`src/rtl/dmem_pkg.sv`:
```
// Shared encodings and the request legality check for the data-memory responder.
package dmem_pkg;

    localparam logic [2:0] SZ_B  = 3'b000;
    localparam logic [2:0] SZ_H  = 3'b001;
    localparam logic [2:0] SZ_W  = 3'b010;
    localparam logic [2:0] SZ_BU = 3'b100;
    localparam logic [2:0] SZ_HU = 3'b101;

    typedef enum logic [1:0] {
        S_IDLE = 2'd0,
        S_WAIT = 2'd1,
        S_EXEC = 2'd2,
        S_RESP = 2'd3
    } state_t;

    // Unsigned-extend sizes only exist for loads, so a store with BU/HU is illegal.
    function automatic logic access_err(input logic we, input logic [2:0] size,
                                        input logic [1:0] lsb, input logic in_range);
        logic bad;
        case (size)
            SZ_B:    bad = 1'b0;
            SZ_H:    bad = lsb[0];
            SZ_W:    bad = (lsb != 2'b00);
            SZ_BU:   bad = we;
            SZ_HU:   bad = we | lsb[0];
            default: bad = 1'b1;
        endcase
        return bad | ~in_range;
    endfunction

endpackage

```
`src/rtl/dmem_lane_align.sv`:
```
// Byte-lane steering: store byte enables / replicated write data, and load extraction with extension.
module dmem_lane_align
    import dmem_pkg::*;
(
    input  logic [1:0]  addr_lsb,
    input  logic [2:0]  size,
    input  logic [31:0] wdata,
    input  logic [31:0] rword,
    output logic [3:0]  be,
    output logic [31:0] wword,
    output logic [31:0] rdata
);

    logic [7:0]  rbyte;
    logic [15:0] rhalf;

    assign rbyte = rword[{addr_lsb, 3'b000} +: 8];
    assign rhalf = rword[{addr_lsb[1], 4'b0000} +: 16];

    // size[2] marks the unsigned variants, which suppress sign extension.
    always_comb begin
        be    = 4'b0000;
        wword = wdata;
        rdata = 32'd0;
        case (size[1:0])
            2'b00: begin
                be    = 4'b0001 << addr_lsb;
                wword = {4{wdata[7:0]}};
                rdata = {{24{rbyte[7] & ~size[2]}}, rbyte};
            end
            2'b01: begin
                be    = addr_lsb[1] ? 4'b1100 : 4'b0011;
                wword = {2{wdata[15:0]}};
                rdata = {{16{rhalf[15] & ~size[2]}}, rhalf};
            end
            2'b10: begin
                be    = 4'b1111;
                rdata = rword;
            end
            default: ;
        endcase
    end

endmodule

```
`src/rtl/dmem_responder.sv`:
```
// Multi-cycle data-memory responder: one outstanding request, WAIT_CYCLES wait states, registered read word.
module dmem_responder
    import dmem_pkg::*;
#(
    parameter int ADDR_W      = 8,
    parameter int DEPTH_WORDS = 64,
    parameter int WAIT_CYCLES = 1
) (
    input  logic              clk,
    input  logic              rst,
    input  logic              req_valid,
    output logic              req_ready,
    input  logic              req_we,
    input  logic [ADDR_W-1:0] req_addr,
    input  logic [2:0]        req_size,
    input  logic [31:0]       req_wdata,
    output logic              rsp_valid,
    input  logic              rsp_ready,
    output logic [31:0]       rsp_rdata,
    output logic              rsp_err
);

    localparam int IDX_W = $clog2(DEPTH_WORDS);

    state_t            state;
    logic [3:0]        cnt;
    logic              we_q;
    logic [ADDR_W-1:0] addr_q;
    logic [2:0]        size_q;
    logic [31:0]       wdata_q;
    logic              err_q;
    logic [31:0]       rword_q;
    logic [31:0]       mem [DEPTH_WORDS];

    logic              in_range;
    logic [IDX_W-1:0]  idx;
    logic [3:0]        be;
    logic [31:0]       wword;
    logic [31:0]       ld_data;

    assign req_ready = (state == S_IDLE) & ~rst;
    assign in_range  = 32'(req_addr[ADDR_W-1:2]) < 32'(DEPTH_WORDS);
    assign idx       = addr_q[2 +: IDX_W];

    dmem_lane_align u_align (
        .addr_lsb (addr_q[1:0]),
        .size     (size_q),
        .wdata    (wdata_q),
        .rword    (rword_q),
        .be       (be),
        .wword    (wword),
        .rdata    (ld_data)
    );

    // The read word is registered in EXEC and aligned on the way into rsp_rdata,
    // so the response appears one edge after the array access.
    always_ff @(posedge clk or posedge rst) begin
        if (rst) begin
            state     <= S_IDLE;
            cnt       <= 4'd0;
            we_q      <= 1'b0;
            addr_q    <= '0;
            size_q    <= 3'd0;
            wdata_q   <= 32'd0;
            err_q     <= 1'b0;
            rword_q   <= 32'd0;
            rsp_valid <= 1'b0;
            rsp_rdata <= 32'd0;
            rsp_err   <= 1'b0;
        end else begin
            case (state)
                S_IDLE: begin
                    if (req_valid) begin
                        we_q    <= req_we;
                        addr_q  <= req_addr;
                        size_q  <= req_size;
                        wdata_q <= req_wdata;
                        err_q   <= access_err(req_we, req_size, req_addr[1:0], in_range);
                        if (WAIT_CYCLES > 0) begin
                            cnt   <= 4'(WAIT_CYCLES - 1);
                            state <= S_WAIT;
                        end else begin
                            state <= S_EXEC;
                        end
                    end
                end
                S_WAIT: begin
                    if (cnt == 4'd0) state <= S_EXEC;
                    else             cnt   <= cnt - 4'd1;
                end
                S_EXEC: begin
                    rword_q <= err_q ? 32'd0 : mem[idx];
                    state   <= S_RESP;
                end
                S_RESP: begin
                    if (!rsp_valid) begin
                        rsp_valid <= 1'b1;
                        rsp_rdata <= (err_q | we_q) ? 32'd0 : ld_data;
                        rsp_err   <= err_q;
                    end else if (rsp_ready) begin
                        rsp_valid <= 1'b0;
                        state     <= S_IDLE;
                    end
                end
                default: state <= S_IDLE;
            endcase
        end
    end

    always_ff @(posedge clk or posedge rst) begin
        if (rst) begin
            for (int i = 0; i < DEPTH_WORDS; i++) mem[i] <= 32'd0;
        end else if (state == S_EXEC && we_q && !err_q) begin
            for (int b = 0; b < 4; b++)
                if (be[b]) mem[idx][8*b +: 8] <= wword[8*b +: 8];
        end
    end

endmodule

```
`config.mk`:
```
export PLATFORM = ihp-sg13g2
export DESIGN_NAME = dmem_responder
export DESIGN_NICKNAME = d
export VERILOG_FILES = /design/src/rtl/dmem_pkg.sv /design/src/rtl/dmem_lane_align.sv /design/src/rtl/dmem_responder.sv
export SDC_FILE = /design/constraint.sdc
export NUM_CORES = 2
export LEC_CHECK = 0
export ABC_AREA = 0
export BUFFER_PORTS_ARGS = -buffer_cell sg13g2_buf_1
export CAP_MARGIN = 15
export CORE_MARGIN = 20
export CORE_UTILIZATION = 63
export CTS_CLUSTER_DIAMETER = 50
export DETAILED_ROUTE_END_ITERATION = 8
export HOLD_SLACK_MARGIN = 0.1
export PLACE_DENSITY = 0.84
export SKIP_LAST_GASP = 1
export SLEW_MARGIN = 30
export SYNTH_ARGS = -nofsm -noshare
export SYNTH_HDL_FRONTEND = slang
export SYNTH_HIERARCHICAL = 1
export SYNTH_SLANG_ARGS = --single-unit
```
`constraint.sdc`:
```
create_clock -name clk -period 111.1 [get_ports clk]
set_clock_uncertainty 0.15 [all_clocks]
set_input_delay 22.22 -clock clk [delete_from_list [all_inputs] [get_ports clk]]
set_output_delay 22.22 -clock clk [all_outputs]
set_load 0.005 [all_outputs]
```
Yosys cells after proc, flatten, opt, wreduce, memory -nomap -nowiden
Cells that the tools add are included.
{"block": "word_totals", "regBits": 2165, "latch_bits": 0, "mem_bits_rw": 0, "romBits": 0, "input_bits": 48, "output_inout_bits": 35, "wordCells": 157, "mem_count": 0}
{"block": "classes", "n_addsub": 1, "mul": 0, "div_mod_pow": 0, "n_lt_le_gt_ge": 2, "eq_ne": 14, "n_shift": 3, "muxes": 39, "bitwise": 9, "reduce_logical": 14}
{"op": "$mux 2048", "count": 7}
{"op": "$bwmux 2048", "count": 4}
{"op": "$demux 32 s6", "count": 4}
{"op": "$bmux 32 s6", "count": 1}
{"op": "$mux 32", "count": 5}
{"op": "$pmux 32 s3", "count": 1}
{"op": "$pmux 32 s2", "count": 1}
{"op": "$shiftx 32x6->16", "count": 1}
{"op": "$shiftx 32x6->8", "count": 1}
{"op": "$mux 24", "count": 1}
{"op": "$mux 16", "count": 1}
{"op": "$mux 4", "count": 3}
{"op": "$pmux 4 s3", "count": 1}
{"op": "$ne 2x2->1 const B", "count": 5}
{"op": "$mux 2", "count": 4}
{"op": "$mux 8", "count": 1}
{"op": "$pmux 2 s4", "count": 1}
{"op": "$pmux 4 s2", "count": 1}
{"op": "$ge 7x7->1 const B", "count": 1}
{"op": "$lt 7x1->1 const B", "count": 1}
{"op": "$not 6->7", "count": 1}
{"op": "$eq 2x2->1 const B", "count": 3}
{"op": "$eq 3x3->1 const B", "count": 2}
{"op": "$pmux 1 s5", "count": 1}
{"op": "other kinds (18)", "count": 30}

Depth between registers and ports, before layout
{"block": "depth", "word_depth": 16, "ltp_mapped": 13, "mapped_depth_nobuf": 7}

Hierarchy
The synthesis kept the hierarchy.
{"mod": "dmem_responder", "instances": 1, "cells_per_inst": 7616, "area_each_um2": 186757.9, "seq_area_each_um2": 106060.8}
{"mod": "dmem_lane_align", "instances": 1, "cells_per_inst": 186, "area_each_um2": 1924.7, "seq_area_each_um2": 0.0}

Worst setup path after synthesis
Ideal clock, no wire load.
{"block": "synth_path", "path_type": "input -> output", "from": "input rst", "to": "output req_ready", "t_arrival_ps": 22305, "required_time_ps": 88730, "path_slack_ps": 66425, "cell_stages": 1, "path_buffers": 0, "path_cell_list": "nor3_1"}
{"block": "synth_between", "elab_chain_cells": 2}
{"element": "from (decl)", "line": "dmem_responder.sv:10", "rtl": "input logic rst,"}
{"element": "$not 1->1", "line": "dmem_responder.sv:41", "rtl": "assign req_ready = (state == S_IDLE) & ~rst;"}
{"element": "$and 1x1->1", "line": "dmem_responder.sv:41"}
{"element": "to (decl)", "line": "dmem_responder.sv:12", "rtl": "output logic req_ready,"}
No other way between the ends.

Worst setup path in the final report
Ends and elaborated chain as after synthesis.

==> flow_metrics.env <==
export IMPL_clock_sink_total=2165
export IMPL_number_of_antenna_violations_at_the_first_check_in_global_routing=0
export IMPL_globalRouteTotalUtil=0.159
export IMPL_postLayoutCellArea_sq_um=206000
export IMPL_die_w_um=587
export IMPL_final_min_clock_period_ps=44830
export IMPL_postCtsSetupBuffers=0
export IMPL_cts_htree_levels=6
export IMPL_worstSetupEndpointType="primary output"
export IMPL_post_cts_hold_buffer_count=0
export IMPL_fanout_violations=1
export IMPL_rsz0062_at_grt="false"
export IMPL_grt_pass1_vias=72667
export IMPL_drive_above_1_share=0.0734
export IMPL_netlist_cell_type_count=38
export IMPL_crit_path_cell_trace="buf_1 > nor3_1 > buf_1"
export IMPL_num_nets_final=8555
export IMPL_well_tap_count=0
export IMPL_crit_family="buffers and inverters"
export IMPL_cp_data_arrival_time_ps=22460
export IMPL_firstDrtPassIters=5
export IMPL_globalRoutemetal2Util=0.369
export IMPL_ys_warnings_count=4
export IMPL_post_cts_resize_count=0
export IMPL_drcViolationCount=0
export IMPL_ctsLongestPathBuffers=4
export IMPL_crit_path_frequent_cell="sg13g2_buf_1"
export IMPL_grt_max_degree=17
export IMPL_number_of_cells_produced_by_synthesis=7802
export IMPL_power_per_cell_area_nw_per_um2=12.8
export IMPL_library_cell_contributing_the_largest_single_delay_on_the_critical_path="sg13g2_buf_1"
export IMPL_grt_pass1_wl_mm=632
export IMPL_netlist_top_cell_by_area="sg13g2_dfrbpq_1"
export IMPL_vias_per_cell=8.28
export IMPL_slew_headroom=0.530
export IMPL_cap_viol_max_count=0
export IMPL_slew_viol_final=0
export IMPL_die_h_um=587
export IMPL_maxClockFrequency_ghz=0.0223
export IMPL_final_setup_viol_count=0
export IMPL_run_status="complete, but fails checks"
export IMPL_globalRoute_busiestLayer="Metal2"
export IMPL_yosys_area_top_type_share=0.562
export IMPL_layout_worst_path_cycle_share=0.404
export IMPL_worstPathMaxFanout=2
export IMPL_metal3_demand_to_capacity_share_in_global_routing=0.250
export IMPL_worst_ir_drop_vdd_uv=676
export IMPL_tritoncts="done"
export IMPL_critPathRequiredTime_ps=88730
export IMPL_power_leakage_nw=7530
export IMPL_tns_ps=0
export IMPL_critical_path_buf_inv_count=2
export IMPL_worst_skew_pair_late_latency_ps=450
export IMPL_avgSynthCellArea_sq_um=24.2
export IMPL_syn_to_final_growth_pct=9.35
export IMPL_place_detailed_hpwl_mm=318
export IMPL_top_cells_by_instance_count_after_synthesis="2467 x sg13g2_mux2_1, 2165 x sg13g2_dfrbpq_1, 368 x sg13g2_buf_4"
export IMPL_port_buffers=82
export IMPL_design_core_area_sq_um=298000
export IMPL_clk_pin_slew_worst_paths_ps=20
export IMPL_hold_violations=0
export IMPL_antenna_left=0
export IMPL_r2r_setup_slack_ps=107000
export IMPL_gp_congestion=0.546
export IMPL_synth_area_sq_um=189000
export IMPL_synthFlopType="sg13g2_dfrbpq_1"
export IMPL_yosysSeqAreaShare=0.562
export IMPL_synth_most_common_cell="sg13g2_mux2_1"
export IMPL_fp_row_count=144
export IMPL_timing_worst_slew_pin_value_ps=1180
export IMPL_routedWlPerCell_um=50.9
export IMPL_vias=71729
export IMPL_critPathMaxStageDelay_ps=100
export IMPL_routed_wirelength_mm=441
export IMPL_initialDrtViolationCount=6158
export IMPL_num_io_pins=83
export IMPL_hold_worst_slack_ps=132
export IMPL_violations="fanout limit"
export IMPL_final_util=0.693
export IMPL_grt_overflow_total=0
export IMPL_synth_area_leaders="sg13g2_dfrbpq_1 56%, sg13g2_mux2_1 24%, sg13g2_mux4_1 3.0%"
export IMPL_critical_path_startpoint_type="primary input"
export IMPL_initial_utilization=0.634
export IMPL_critPathKind="primary input to primary output"
export IMPL_dieArea_sq_um=345000
export IMPL_root_buffer="sg13g2_buf_16"
export IMPL_antenna_cells=0
export IMPL_ys_ff_latch=2165
export IMPL_synth_net_count=7850
export IMPL_fill_cells=11205
export IMPL_cts_made_buffers=390
export IMPL_postPlaceCellArea_sq_um=186000
export IMPL_grtUsagemetal4=0.0289
export IMPL_hold_path_class="flip-flop to flip-flop"
## per-stage QoR
stage / setup WS (ps) / total power [W] / cells
after floorplan: 52340 / 0.00172 / 7802
final: 66270 / 0.00264 / 8659
after detailed placement: 66270 / 0.00179 / 8115
after CTS: 66270 / 0.00261 / 8659
after global placement: 66240 / 0.00178 / 8115
after global routing: 66230 / 0.00269 / 8659
## placed cells by master (no fill, tap or decap), drive strengths merged
master  count
mux2     2469
dfrbpq   2165
buf      1714
a22oi     349
o21ai     315
nand2     301
a221oi    219
a21oi     200
nor2      165
mux4      150
inv       144
nand3     113
nand2b     79
a21o       62
and2       56
nor3       44
and4       34
nor2b      23
and3       16
nor4       12
or2        12
nand3b      9
or3         4
nand4       4
## worst reg2reg max path, stage delays in order, from the launching register on
cell,delay (ps)
sg13g2_dfrbpq_1,370
sg13g2_buf_1,320
sg13g2_buf_1,300
sg13g2_buf_1,290
sg13g2_buf_1,290
sg13g2_buf_1,240
sg13g2_buf_1,240
sg13g2_buf_1,240
sg13g2_buf_1,270
sg13g2_buf_1,300
sg13g2_mux2_1,220
sg13g2_a22oi_1,130
sg13g2_a21oi_1,120
sg13g2_o21ai_1,230
sg13g2_and4_1,210
sg13g2_a21oi_1,60
## report_power, final
part	internal, W	switching (W)
clock	0.000558	0.000261
sequential	0.00115	0.0000334
combinational	0.000205	0.000420
total	0.00192	0.000715
## cell type report
cell class | instances | area [sq um] | share of cell area
Clock buffer | 439 | 19200 | 0.0932
Clock inverter | 105 | 702 | 0.00340
Inverter | 39 | 220 | 0.00106
Multi-Input combinational cell | 4636 | 70900 | 0.343
Sequential cell | 2165 | 106000 | 0.514
Timing Repair Buffer | 1275 | 9260 | 0.0449
## sequential cells by signal, indices dropped and copies added (netlist names)
name / cells
mem: 2048
rsp_rdata: 32
rword_q: 32
wdata_q: 32
addr_q: 8
cnt: 4
size_q: 3
state: 2
err_q: 1
rsp_err: 1
rsp_valid: 1
we_q: 1
## per-layer routing
layer / vias to the layer above / routed length (um)
Metal1: 31769 / -
Metal5: - / 3290
Metal3: 3892 / 192000
Metal4: 209 / 42100
Metal2: 35859 / 204000
## cells by family (layout without fill, tap and decap cells)
| logic type | Yosys count | in the layout | synth area share |
|---|---|---|---|
| mux | 2619 | 2619 | 0.268 |
| flops | 2165 | 2165 | 0.562 |
| compound gates | 1145 | 1145 | 0.0659 |
| buf+inv | 1001 | 1858 | 0.0624 |
| simple gates | 872 | 872 | 0.0419 |
## final timing paths
kind / start / to / cells after the start
worst max-delay path: rst / req_ready / 3
worst min-delay path: rsp_rdata[28] / rsp_rdata[28] / 2
worst max register to register: addr_q[3] / rword_q[22] / 15
worst min register to register: rsp_rdata[28] / rsp_rdata[28] / 2
max in group asynchronous: rst / mem[1742] / 12
min in group asynchronous: rst / state[0] / 2
No activity file was read; power rests on OpenSTA's default activity.
